$ cat src/rtl/alarm_pkg.sv
`default_nettype none
// ============================================================================
// alarm_pkg -- shared types, 50 MHz timing defaults and counter-width helper
// Revision: 1.0
// ============================================================================
package alarm_pkg;

    typedef enum logic [1:0] {
        ST_RELEASED = 2'd0,
        ST_PRESSED  = 2'd1,
        ST_HOLD     = 2'd2
    } btn_state_e;

    // Defaults at 50 MHz: 20 ms debounce, 500 ms first repeat, 100 ms repeat period
    localparam int c_debounce_cycles      = 1_000_000;
    localparam int c_repeat_delay_cycles  = 25_000_000;
    localparam int c_repeat_period_cycles = 5_000_000;

    // Bits needed to count 0..max_count-1, never narrower than one bit
    function automatic int cnt_width(input int max_count);
        return (max_count <= 2) ? 1 : $clog2(max_count);
    endfunction

endpackage
`default_nettype wire

$ cat src/rtl/button_channel.sv
`default_nettype none
// ============================================================================
// button_channel -- synchroniser, debounce, hold/repeat FSM for one button
// Revision: 1.0
// ============================================================================
module button_channel
    import alarm_pkg::*;
#(
    parameter int DEBOUNCE_CYCLES      = c_debounce_cycles,
    parameter int REPEAT_DELAY_CYCLES  = c_repeat_delay_cycles,
    parameter int REPEAT_PERIOD_CYCLES = c_repeat_period_cycles,
    parameter bit REPEAT_EN            = 1'b1,
    parameter bit ACTIVE_LOW_IN        = 1'b1
) (
    input  logic clk,
    input  logic rst_n,
    input  logic i_raw,
    output logic o_level,
    output logic o_press,
    output logic o_release,
    output logic o_repeat
);

    localparam int c_dcnt_w   = cnt_width(DEBOUNCE_CYCLES);
    localparam int c_hold_max = (REPEAT_DELAY_CYCLES > REPEAT_PERIOD_CYCLES) ?
                                REPEAT_DELAY_CYCLES : REPEAT_PERIOD_CYCLES;
    localparam int c_hold_w   = cnt_width(c_hold_max);

    localparam logic [c_dcnt_w-1:0] c_dcnt_last  = c_dcnt_w'(DEBOUNCE_CYCLES - 1);
    localparam logic [c_dcnt_w-1:0] c_dcnt_one   = c_dcnt_w'(1);
    localparam logic [c_hold_w-1:0] c_delay_last = c_hold_w'(REPEAT_DELAY_CYCLES - 1);
    localparam logic [c_hold_w-1:0] c_per_last   = c_hold_w'(REPEAT_PERIOD_CYCLES - 1);
    localparam logic [c_hold_w-1:0] c_hold_one   = c_hold_w'(1);

    logic                sync1_q,   sync1_d;
    logic                sync2_q,   sync2_d;
    logic [c_dcnt_w-1:0] dcnt_q,    dcnt_d;
    logic                level_q,   level_d;
    btn_state_e          state_q,   state_d;
    logic [c_hold_w-1:0] hold_q,    hold_d;
    logic                press_q,   press_d;
    logic                release_q, release_d;
    logic                repeat_q,  repeat_d;

    logic w_s;
    logic w_rise;
    logic w_fall;

    // Synchroniser and debounce: level follows s only after an unbroken run of disagreement
    always_comb begin
        sync1_d = i_raw;
        sync2_d = sync1_q;
        w_s     = ACTIVE_LOW_IN ? ~sync2_q : sync2_q;
        level_d = level_q;
        dcnt_d  = '0;
        if (w_s != level_q) begin
            if (dcnt_q == c_dcnt_last) begin
                level_d = w_s;
            end else begin
                dcnt_d = dcnt_q + c_dcnt_one;
            end
        end
    end

    // Strobes are registered alongside the level, so they look one step ahead at level_d
    assign w_rise = level_d & ~level_q;
    assign w_fall = ~level_d & level_q;

    always_comb begin
        state_d   = state_q;
        hold_d    = hold_q;
        press_d   = 1'b0;
        release_d = 1'b0;
        repeat_d  = 1'b0;
        case (state_q)
            ST_RELEASED: begin
                hold_d = '0;
                if (w_rise) begin
                    state_d = ST_PRESSED;
                    press_d = 1'b1;
                end
            end
            ST_PRESSED: begin
                if (w_fall) begin
                    state_d   = ST_RELEASED;
                    release_d = 1'b1;
                    hold_d    = '0;
                end else if (!REPEAT_EN) begin
                    hold_d = '0;
                end else if (hold_q == c_delay_last) begin
                    state_d  = ST_HOLD;
                    repeat_d = 1'b1;
                    hold_d   = '0;
                end else begin
                    hold_d = hold_q + c_hold_one;
                end
            end
            ST_HOLD: begin
                // Release wins over a coincident repeat terminal count
                if (w_fall) begin
                    state_d   = ST_RELEASED;
                    release_d = 1'b1;
                    hold_d    = '0;
                end else if (hold_q == c_per_last) begin
                    repeat_d = 1'b1;
                    hold_d   = '0;
                end else begin
                    hold_d = hold_q + c_hold_one;
                end
            end
            default: begin
                state_d = ST_RELEASED;
                hold_d  = '0;
            end
        endcase
    end

    always_ff @(posedge clk) begin
        if (!rst_n) begin
            // Synchroniser resets to the pin's idle level so s reads "not pressed"
            sync1_q   <= ACTIVE_LOW_IN;
            sync2_q   <= ACTIVE_LOW_IN;
            dcnt_q    <= '0;
            level_q   <= 1'b0;
            state_q   <= ST_RELEASED;
            hold_q    <= '0;
            press_q   <= 1'b0;
            release_q <= 1'b0;
            repeat_q  <= 1'b0;
        end else begin
            sync1_q   <= sync1_d;
            sync2_q   <= sync2_d;
            dcnt_q    <= dcnt_d;
            level_q   <= level_d;
            state_q   <= state_d;
            hold_q    <= hold_d;
            press_q   <= press_d;
            release_q <= release_d;
            repeat_q  <= repeat_d;
        end
    end

    assign o_level   = level_q;
    assign o_press   = press_q;
    assign o_release = release_q;
    assign o_repeat  = repeat_q;

endmodule
`default_nettype wire

$ cat src/rtl/button_conditioner.sv
`default_nettype none
// ============================================================================
// button_conditioner -- per-button debounce plus press/release/repeat strobes
// Revision: 1.0
// ============================================================================
module button_conditioner
    import alarm_pkg::*;
#(
    parameter int                   N_BUTTONS            = 2,
    parameter int                   DEBOUNCE_CYCLES      = c_debounce_cycles,
    parameter int                   REPEAT_DELAY_CYCLES  = c_repeat_delay_cycles,
    parameter int                   REPEAT_PERIOD_CYCLES = c_repeat_period_cycles,
    parameter logic [N_BUTTONS-1:0] REPEAT_EN            = {N_BUTTONS{1'b1}},
    parameter bit                   ACTIVE_LOW_IN        = 1'b1
) (
    input  logic                 clk_clk,
    input  logic                 reset_reset_n,
    input  logic [N_BUTTONS-1:0] btn_raw_i,
    output logic [N_BUTTONS-1:0] btn_level_o,
    output logic [N_BUTTONS-1:0] btn_press_o,
    output logic [N_BUTTONS-1:0] btn_release_o,
    output logic [N_BUTTONS-1:0] btn_repeat_o
);

    for (genvar g = 0; g < N_BUTTONS; g++) begin : g_chan
        button_channel #(
            .DEBOUNCE_CYCLES      (DEBOUNCE_CYCLES),
            .REPEAT_DELAY_CYCLES  (REPEAT_DELAY_CYCLES),
            .REPEAT_PERIOD_CYCLES (REPEAT_PERIOD_CYCLES),
            .REPEAT_EN            (REPEAT_EN[g]),
            .ACTIVE_LOW_IN        (ACTIVE_LOW_IN)
        ) u_channel (
            .clk       (clk_clk),
            .rst_n     (reset_reset_n),
            .i_raw     (btn_raw_i[g]),
            .o_level   (btn_level_o[g]),
            .o_press   (btn_press_o[g]),
            .o_release (btn_release_o[g]),
            .o_repeat  (btn_repeat_o[g])
        );
    end

endmodule
`default_nettype wire

$ cat config.mk
export PLATFORM = ihp-sg13g2
export DESIGN_NAME = button_conditioner
export DESIGN_NICKNAME = d
export VERILOG_FILES = /design/src/rtl/alarm_pkg.sv /design/src/rtl/button_channel.sv /design/src/rtl/button_conditioner.sv
export SDC_FILE = /design/constraint.sdc
export NUM_CORES = 1
export LEC_CHECK = 0
export BUFFER_PORTS_ARGS = -buffer_cell sg13g2_buf_2
export CORE_MARGIN = 18
export CORE_UTILIZATION = 28
export CTS_BUF_LIST = sg13g2_buf_4 sg13g2_buf_8
export CTS_CLUSTER_SIZE = 5
export DETAILED_ROUTE_END_ITERATION = 6
export PLACE_DENSITY = 0.49
export REMOVE_ABC_BUFFERS = 1
export SETUP_SLACK_MARGIN = 0.2
export SLEW_MARGIN = 20
export SYNTH_ARGS = -nofsm -noshare
export SYNTH_HDL_FRONTEND = slang
export SYNTH_SLANG_ARGS = --single-unit
$ cat constraint.sdc
create_clock -name clk_clk -period 3.85 [get_ports clk_clk]
set_input_delay 0.5775 -clock clk_clk [delete_from_list [all_inputs] [get_ports clk_clk]]
set_output_delay 0.5775 -clock clk_clk [all_outputs]
set_load 0.03 [all_outputs]
==> flow_summary.toml, run 1 <==
[detailed_routing]
drc = 0
via_per_inst = 5.65
firstDrtPassIters = 5
ant_nets = 0
totalWireLength_um = 14100
wl_metal2_um = 7980
wl_metal3_um = 5890
routed-wl-metal4_um = 253
vias = 3872
wire_per_inst_um = 20.6
drt-initial-drc-count = 166

[timing]
max_freq_ghz = 0.547
fin_crit_ps = 1830
slew_headroom_pct = 81.2
final-hold-violation-count = 0
rsz0062_at_grt = "false"
finClkSkew_ps = 4.11
worstMarginPinSlew_ps = 471
slew_violations = 0
fanout_violations = 1
final.period_utilization_pct = 47.4
setup_tns_ps = 0
setup_viol = 0

[cts]
hold_buffers = 0
cts_setup_buffers = 0
cts.sinks = 106
cts_tree = "done"
clk_latency_ps = 240
clock-root-buffer = "buf_8"
cts.clk_slew.worst_paths_ps = 30
h-tree-depth = 4
cts_resized = 0
cts_buffers = 17
clockBufferDepth = 2

[grt]
overflow = 0
grt_max_degree = 17
antenna_found_initial = 0
grt_use_total_pct = 3.99
grt_pass1_vias = 3965
grt_first_pass_wirelength_um = 23800

[status]
violations = "fanout limit"
status = "finished, violations left"

[power_and_ir_drop]
power.total_uw = 2120
peakVddDrop_mv = 3.14
p_leak_uw = 1.52
power_density_mw_per_mm2 = 193

[setup_path]
cp-start-kind = "flop"
crit_top_cell = "buf_1"
path_delay_family = "simple AND/OR/NAND/NOR gates"
crit_arrival_ps = 1930
reg2reg_to = "g_chan[1].u_channel.hold_q[14]"
critPathCapture = "g_chan[1].u_channel.hold_q[14]"
crit_chain = "nand4_1, nor4_1, nand2_2, o21ai_1, buf_1, buf_1, nor3_1"
cp_slowest_cell = "nor4_1"
cp_num_cells = 7
worstPathMaxFanout = 8
reg2reg_slack_ps = 2020
critPathLaunch = "g_chan[1].u_channel.dcnt_q[0]"
r2r.worst_path.cells = 7
path_buf_inv = 2
critPathMaxStageDelay_ps = 370
worstPathRequired_ps = 3960
rr_startpoint = "g_chan[1].u_channel.dcnt_q[0]"
end_kind = "flop"
worstSetupPathType = "flop to flop"

[finish]
antenna_cells = 0
drive_above_1_share_pct = 5.84
syn2layout_area_growth_pct = 10.2
finish.net_count = 685
fin_cells = 685
fin_util_pct = 31.5
final_cell_area_mm2 = 0.0109

[run]
maxCapViolCount = 0

[synthesis]
synthTopCellsByArea = "dfrbpq_1, xor2_1, xnor2_1"
netlist_area_mm2 = 0.00993
synth_most_common_cell = "dfrbpq_1"
ys_ff_latch = 106
synth_area_per_cell_um2 = 17.3
syn_inst = 575
synth_commonest_cells = "dfrbpq_1, nor2_1, xor2_1"
seq_area_frac_synth_pct = 52.3
ys_types = 30
ys_warn_count = 1
synth_largest_area_cell = "dfrbpq_1"
synth_flop_cell = "dfrbpq_1"
synth_top_area_share_pct = 52.3

[floorplanning]
rows = 49
n_tap_cell = 0
core_area_mm2 = 0.0348
die_area_mm2 = 0.0503
die_w_um = 224
initial_core_util_pct = 28.6
boundaryPins = 12
die_h_um = 224

[placed_design]
dpl_cell_area_mm2 = 0.0105
dpl.cell_count = 662
gp_congestion = 0.443
portBuffers = 11
detailed_place_hpwl_um = 10900

[min_path]
hp-class = "flop to flop"
through the flow:
stage / hold slack [ps] / setup slack, ps
CTS: 277 / 2060
finish: 274 / 2020
global route: 293 / 1870
detailed placement: 267 / 2060
global placement: 264 / 2110
floorplan: 252 / 2290
routing by layer:
layer | up-vias | GRT usage [%] | share of wire [%]
Metal1 | 2132 | - | -
Metal2 | 1666 | 10.2 | 56
Metal3 | 72 | 6.17 | 42
Metal4 | 2 | 0 | 1.8
Metal5 | - | 0 | 0.099
area by class of cell:
type,instances,area (um2)
Fill cell,2290,23800
Clock buffer,17,401
Clock inverter,6,32.7
Timing Repair Buffer,24,194
Sequential cell,106,5190
Inverter,20,109
Tie cell,106,769
Multi-Input combinational cell,406,4250
registers in the layout (all words and copies together) (netlist names):
name,flops
g_chan.u_channel.hold_q,50
g_chan.u_channel.o_level,2
g_chan.u_channel.o_repeat,2
g_chan.u_channel.sync2_q,2
g_chan.u_channel.dcnt_q,40
g_chan.u_channel.o_press,2
g_chan.u_channel.o_release,2
g_chan.u_channel.sync1_q,2
g_chan.u_channel.state_q,4
cells by family (layout without fill, tap and decap cells):
group	count (synthesis)	after routing	synth area share, %
flip-flops	106	106	52.3
AO/OA/AOI/OAI	24	24	2.36
other	1	106	0.0731
buffers and inverters	62	67	4.86
AND/OR/NAND/NOR	296	296	27.8
XOR/XNOR	86	86	12.6
worst min path at each step:
| stage | startpoint | end | slack [ps] | cells after the start |
|---|---|---|---|---|
| after global placement | g_chan[1].u_channel.sync1_q | g_chan[1].u_channel.sync2_q | 260 | 1 |
| after detailed placement | g_chan[1].u_channel.sync1_q | g_chan[1].u_channel.sync2_q | 270 | 1 |
| final | g_chan[1].u_channel.sync1_q | g_chan[1].u_channel.sync2_q | 270 | 1 |
| after CTS | g_chan[1].u_channel.sync1_q | g_chan[1].u_channel.sync2_q | 280 | 1 |
| after floorplan | g_chan[0].u_channel.sync1_q | g_chan[0].u_channel.sync2_q | 250 | 1 |
| after global routing | g_chan[1].u_channel.sync1_q | g_chan[1].u_channel.sync2_q | 290 | 1 |
power by group:
| group | switching, uW | internal (uW) |
|---|---|---|
| Sequential | 2.59 | 1490 |
| Clock | 264 | 327 |
| Combinational | 25.4 | 6.82 |
placed cells by master (no fill, tap or decap), types with 15 or more instances in the layout:
| cell | synthesis | routed |
|---|---|---|
| xnor2_1 | 40 | 40 |
| nor4_1 | 15 | 15 |
| buf_8 | 2 | 17 |
| nand2_1 | 37 | 37 |
| dfrbpq_1 | 106 | 106 |
| nor2_1 | 74 | 74 |
| inv_1 | 20 | 26 |
| nand4_1 | 34 | 34 |
| xor2_1 | 46 | 46 |
| nand3_1 | 28 | 28 |
| tiehi | 1 | 106 |
| nor3_1 | 36 | 36 |
Note: power is estimated with default switching activity, not from simulation.
==> run 2: changes to the inputs <==
- PLACE_DENSITY: 0.49 -> 0.5
- clock period: 3.85 -> 1.58 ns (I/O delays scaled with it)
==> run 2 against run 1 <==
The flow still finishes with violations (fanout limit). Sequential power is 140% higher. Largest cell class unchanged. Critical path type unchanged. Combinational power increased to 2.8 times the previous value. Wire length increased by 3.7%.
==> flow_summary.toml, run 2 (synthesis gave the netlist of run 1 again) <==
[status]
status = "finished, violations left"
violations = "fanout limit"

[detailed_routing]
drt-initial-drc-count = 158
wire_per_inst_um = 20.2
wl_metal2_um = 8470
routed-wl-metal4_um = 157
totalWireLength_um = 14700
wl_metal3_um = 6030
top_layer_used = "Metal4"
ant_nets = 0
drc = 0
via_per_inst = 5.41
firstDrtPassIters = 4
vias = 3922

[setup_path]
worstPathMaxFanout = 6
worstPathRequired_ps = 1700
crit_chain = "or4_1, nor4_1, nand4_1, a22oi_1, buf_2, nor3_1"
critPathLaunch = "g_chan[1].u_channel.hold_q[13]"
cp-start-kind = "flop"
rr_startpoint = "g_chan[1].u_channel.hold_q[13]"
worstSetupPathType = "flop to flop"
crit_arrival_ps = 1420
critPathMaxStageDelay_ps = 230
cp_slowest_cell = "dfrbpq_1"
path_buf_inv = 1
end_kind = "flop"
reg2reg_slack_ps = 280
path_delay_family = "simple AND/OR/NAND/NOR gates"

[min_path]
holdCritStartpoint = "btn_raw_i[1]"
hp-class = "input pin to flop"

[run]
maxCapViolCount = 0

[floorplanning]
core_area_mm2 = 0.0348
boundaryPins = 12
initial_core_util_pct = 28.6
die_area_mm2 = 0.0503
n_tap_cell = 0
die_w_um = 224
rows = 49
die_h_um = 224

[finish]
drive_above_1_share_pct = 10.8
finish.net_count = 725
reg_top3 = "g_chan.u_channel.hold_q (50), g_chan.u_channel.dcnt_q (40), g_chan.u_channel.state_q (4)"
fin_util_pct = 32.9
antenna_cells = 0
fill_cells = 2285
largest_register_ff_count = 50
regMostFlops = "g_chan.u_channel.hold_q"
final_common_cell = "tiehi"
mostFrequentLayoutCells = "tiehi, dfrbpq_1, nor2_1"
syn2layout_area_growth_pct = 15.3

[timing]
max_freq_ghz = 0.769
fin_ws_ps = 279
worstMarginPinSlew_ps = 340
slew_violations = 0
rsz0062_at_grt = "true"
fin_hold_ws_ps = 161
slew_headroom_pct = 86.4
final-hold-violation-count = 0
fanout_violations = 1
fin_crit_ps = 1300
final.period_utilization_pct = 82.3
setup_viol = 0
finClkSkew_ps = 4.15
setup_tns_ps = 0

[cts]
clk_latency_ps = 240
h-tree-depth = 4
clock-root-buffer = "buf_8"
hold_buffers = 0
cts_tree = "done"
cts.clk_slew.worst_paths_ps = 30
clockBufferDepth = 2
cts.sinks = 106
cts_buffers = 17

[power_and_ir_drop]
power_density_mw_per_mm2 = 452
p_leak_uw = 1.49
peakVddDrop_mv = 5.20

[placed_design]
portBuffers = 11
detailed_place_hpwl_um = 10900
pre_cts_slack_ps = 73.4
gp_congestion = 0.444

[grt]
grt_max_degree = 17
grt_first_pass_wirelength_um = 23900
grt_pass1_vias = 4008
antenna_found_initial = 0
overflow = 0
grt_use_total_pct = 4.01
[run 2: final cells by class]
| class | count | area [um2] | share of cell area [%] |
|---|---|---|---|
| clock buffers | 17 | 401 | 3.50 |
| tie cells | 106 | 769 | 6.72 |
| flip-flops and latches | 106 | 5200 | 45.4 |
| clock inverters | 6 | 32.7 | 0.285 |
| multi-input cells | 406 | 4340 | 37.9 |
| inverters | 20 | 109 | 0.951 |
| repair buffers | 64 | 595 | 5.20 |
[run 2: final timing paths]
| check | to | depth (start not counted) |
|---|---|---|
| setup / recovery | g_chan[1].u_channel.hold_q[11] | 6 |
| hold / removal | g_chan[1].u_channel.sync1_q | 2 |
| setup reg to reg | g_chan[1].u_channel.hold_q[11] | 6 |
| hold reg to reg | g_chan[0].u_channel.sync2_q | 1 |
[run 2: layer usage]
metal / track usage (%) / up-vias
Metal5: 0 / -
Metal4: 0.0865 / 0
Metal3: 6.33 / 21
Metal2: 10.0 / 1697
Metal1: - / 2204
[run 2: what timing repair did]
item | in CTS | in global routing
setup endpoints to repair | 49 | 84
cloned | 0 | 0
gates resized for setup | 4 | 24
pin swaps | 8 | 14
setup buffers | 7 | 18
[run 2: stage by stage]
stage          cell area [um2]  power (uW)  std cells
3_5_place_dp             10700        3760        677
2_1_floorplan            10300        3730        638
4_1_cts                  11200        5220        707
6_report                 11400        5170        725
3_3_place_gp             10700        3750        677
5_1_grt                  11400        5330        725
[run 2: report_power, final]
group | internal, uW | switching [uW]
clock | 796 | 648
combinational | 26.4 | 64.5
sequential | 3630 | 6.36
==> run 3: changes to the inputs <==
- PLACE_DENSITY: 0.5 -> 0.49
- clock period: 1.58 -> 1.2 ns (I/O delays scaled with it)
==> run 3 against run 2 <==
The run ends with fanout limit, setup timing unresolved. Final area up 16%. Non-clock buffer count increased by 137. Core utilization grew 5.1 points. First-iteration DRC count grew 3.2%. Critical path depth up 2. Clock-buffer cell count stayed put. Global-route usage increased by 0.33 points. Worst hold slack worse by 59 ps. Die area did not move. Maximum frequency grew 7.3%. Wire length up 9.4%.
==> flow_summary.toml, run 3 (synthesis gave the netlist of run 1 again) <==
[grt]
grt_first_pass_wirelength_um = 26300
overflow = 0
grt_max_degree = 17
antenna_found_initial = 0
grt_pass1_vias = 4607
grt_use_total_pct = 4.34

[finish]
fin_cells = 862
largest_register_ff_count = 50
drive_above_1_share_pct = 24.7
final_cell_area_mm2 = 0.0132
antenna_cells = 0
regMostFlops = "g_chan.u_channel.hold_q"
final_common_cell = "buf_1"
finish.net_count = 862
mostFrequentLayoutCells = "buf_1, tiehi, dfrbpq_1"
syn2layout_area_growth_pct = 33.3
reg_top3 = "g_chan.u_channel.hold_q (50), g_chan.u_channel.dcnt_q (40), g_chan.u_channel.state_q (4)"
fill_cells = 2190

[detailed_routing]
via_per_inst = 5.11
wl_metal2_um = 9580
wl_metal3_um = 6370
vias = 4409
drt-initial-drc-count = 163
firstDrtPassIters = 4
drc = 0
wire_per_inst_um = 18.6
ant_nets = 0
routed-wl-metal4_um = 89
totalWireLength_um = 16000

[min_path]
hp-class = "input pin to flop"

[cts]
cts_tree = "done"
clock-root-buffer = "buf_8"
cts.sinks = 106
clockBufferDepth = 2
cts.clk_slew.worst_paths_ps = 30
hold_buffers = 0
h-tree-depth = 4
cts_buffers = 17
clk_latency_ps = 240

[setup_path]
end_kind = "flop"
path_delay_family = "simple AND/OR/NAND/NOR gates"
worstPathMaxFanout = 6
cp-start-kind = "flop"
worstSetupPathType = "flop to flop"
worstPathRequired_ps = 1320
reg2reg_slack_ps = -10
path_buf_inv = 3
cp_slowest_cell = "dfrbpq_1"
critPathMaxStageDelay_ps = 170
crit_arrival_ps = 1330
crit_chain = "or2_1, nor4_2, buf_2, buf_1, nand4_1, a22oi_1, buf_4, nor3_2"

[timing]
slew_headroom_pct = 90.2
slew_violations = 0
rsz0062_at_grt = "true"
final.period_utilization_pct = 101
finClkSkew_ps = 2.91
fin_ws_ps = -12.8
max_freq_ghz = 0.825
fanout_violations = 1
fin_crit_ps = 1210
setup_viol = 23
worstMarginPinSlew_ps = 245
final-hold-violation-count = 0

[power_and_ir_drop]
power_density_mw_per_mm2 = 518
power.total_uw = 6850
peakVddDrop_mv = 7.11
p_leak_uw = 1.40

[placed_design]
pre_cts_slack_ps = -110
dpl_cell_area_mm2 = 0.0118
gp_congestion = 0.443
detailed_place_hpwl_um = 11900
dpl.cell_count = 804
portBuffers = 11

[floorplanning]
rows = 49
die_h_um = 224
die_w_um = 224
boundaryPins = 12
initial_core_util_pct = 28.6
core_area_mm2 = 0.0348
die_area_mm2 = 0.0503
n_tap_cell = 0

[status]
status = "finished, violations left"
violations = "fanout limit, setup timing"

[run]
maxCapViolCount = 0
-- run 3: changes by cell type in the layout (fill, tap and decap cells not counted), sizes merged --
cell,previous run,this run
buf,81,218
-- run 3: timing repair --
item                                   CTS  global route
endpoints found under the hold margin    0             0
setup buffers                           24            11
gates resized for setup                100            48
pin swaps                               78            61
setup endpoints to repair              100           100
-- run 3: worst register-to-register path, stage delays in order, from the launching register on --
cell,delay [ps]
dfrbpq_1,170
or2_1,120
nor4_2,120
buf_2,110
buf_1,80
nand4_1,170
a22oi_1,120
buf_4,150
nor3_2,50
-- run 3: worst paths after layout --
path | from | end | depth (start not counted)
min reg2reg | g_chan[0].u_channel.sync1_q | g_chan[0].u_channel.sync2_q | 1
max reg2reg | g_chan[1].u_channel.hold_q[15] | g_chan[1].u_channel.hold_q[11] | 8
max | g_chan[1].u_channel.hold_q[15] | g_chan[1].u_channel.hold_q[11] | 8
min | btn_raw_i[1] | g_chan[1].u_channel.sync1_q | 2
-- run 3: metal layers --
metal / GRT usage, % / vias to the layer above / part of all wire, %
Metal2: 11.3 / 1896 / 60
Metal4: 0 / 0 / 0.55
Metal5: 0 / - / 0
Metal1: - / 2487 / -
Metal3: 6.60 / 26 / 40
-- run 3: metrics by stage --
| stage | hold slack (ps) | TNS, ps | utilization, % |
|---|---|---|---|
| 2_1_floorplan | 252 | -16400 | - |
| 3_3_place_gp | 303 | -2880 | 33.8 |
| 3_5_place_dp | 297 | -3500 | 33.8 |
| 4_1_cts | 80.7 | -1200 | 37.1 |
| 5_1_grt | 74.4 | -5610 | 38.1 |
| 6_report | 103 | -141 | 38.1 |
-- run 3: area by class of cell --
type                       count  area [um2]  share of cell area, %
clock buffer                  17         401                   3.03
clock inverter                 6        32.7                  0.247
inverter                      20         109                  0.822
multi-input combinational    406        4830                   36.5
sequential                   106        5210                   39.3
tie                          106         769                   5.81
timing repair buffer         201        1890                   14.3
-- run 3: power by group --
part	total, uW	internal [uW]	switching [uW]
sequential	4790	4780	5.73
clock	1900	1050	851
combinational	166	60.2	105
total	6850	5890	962
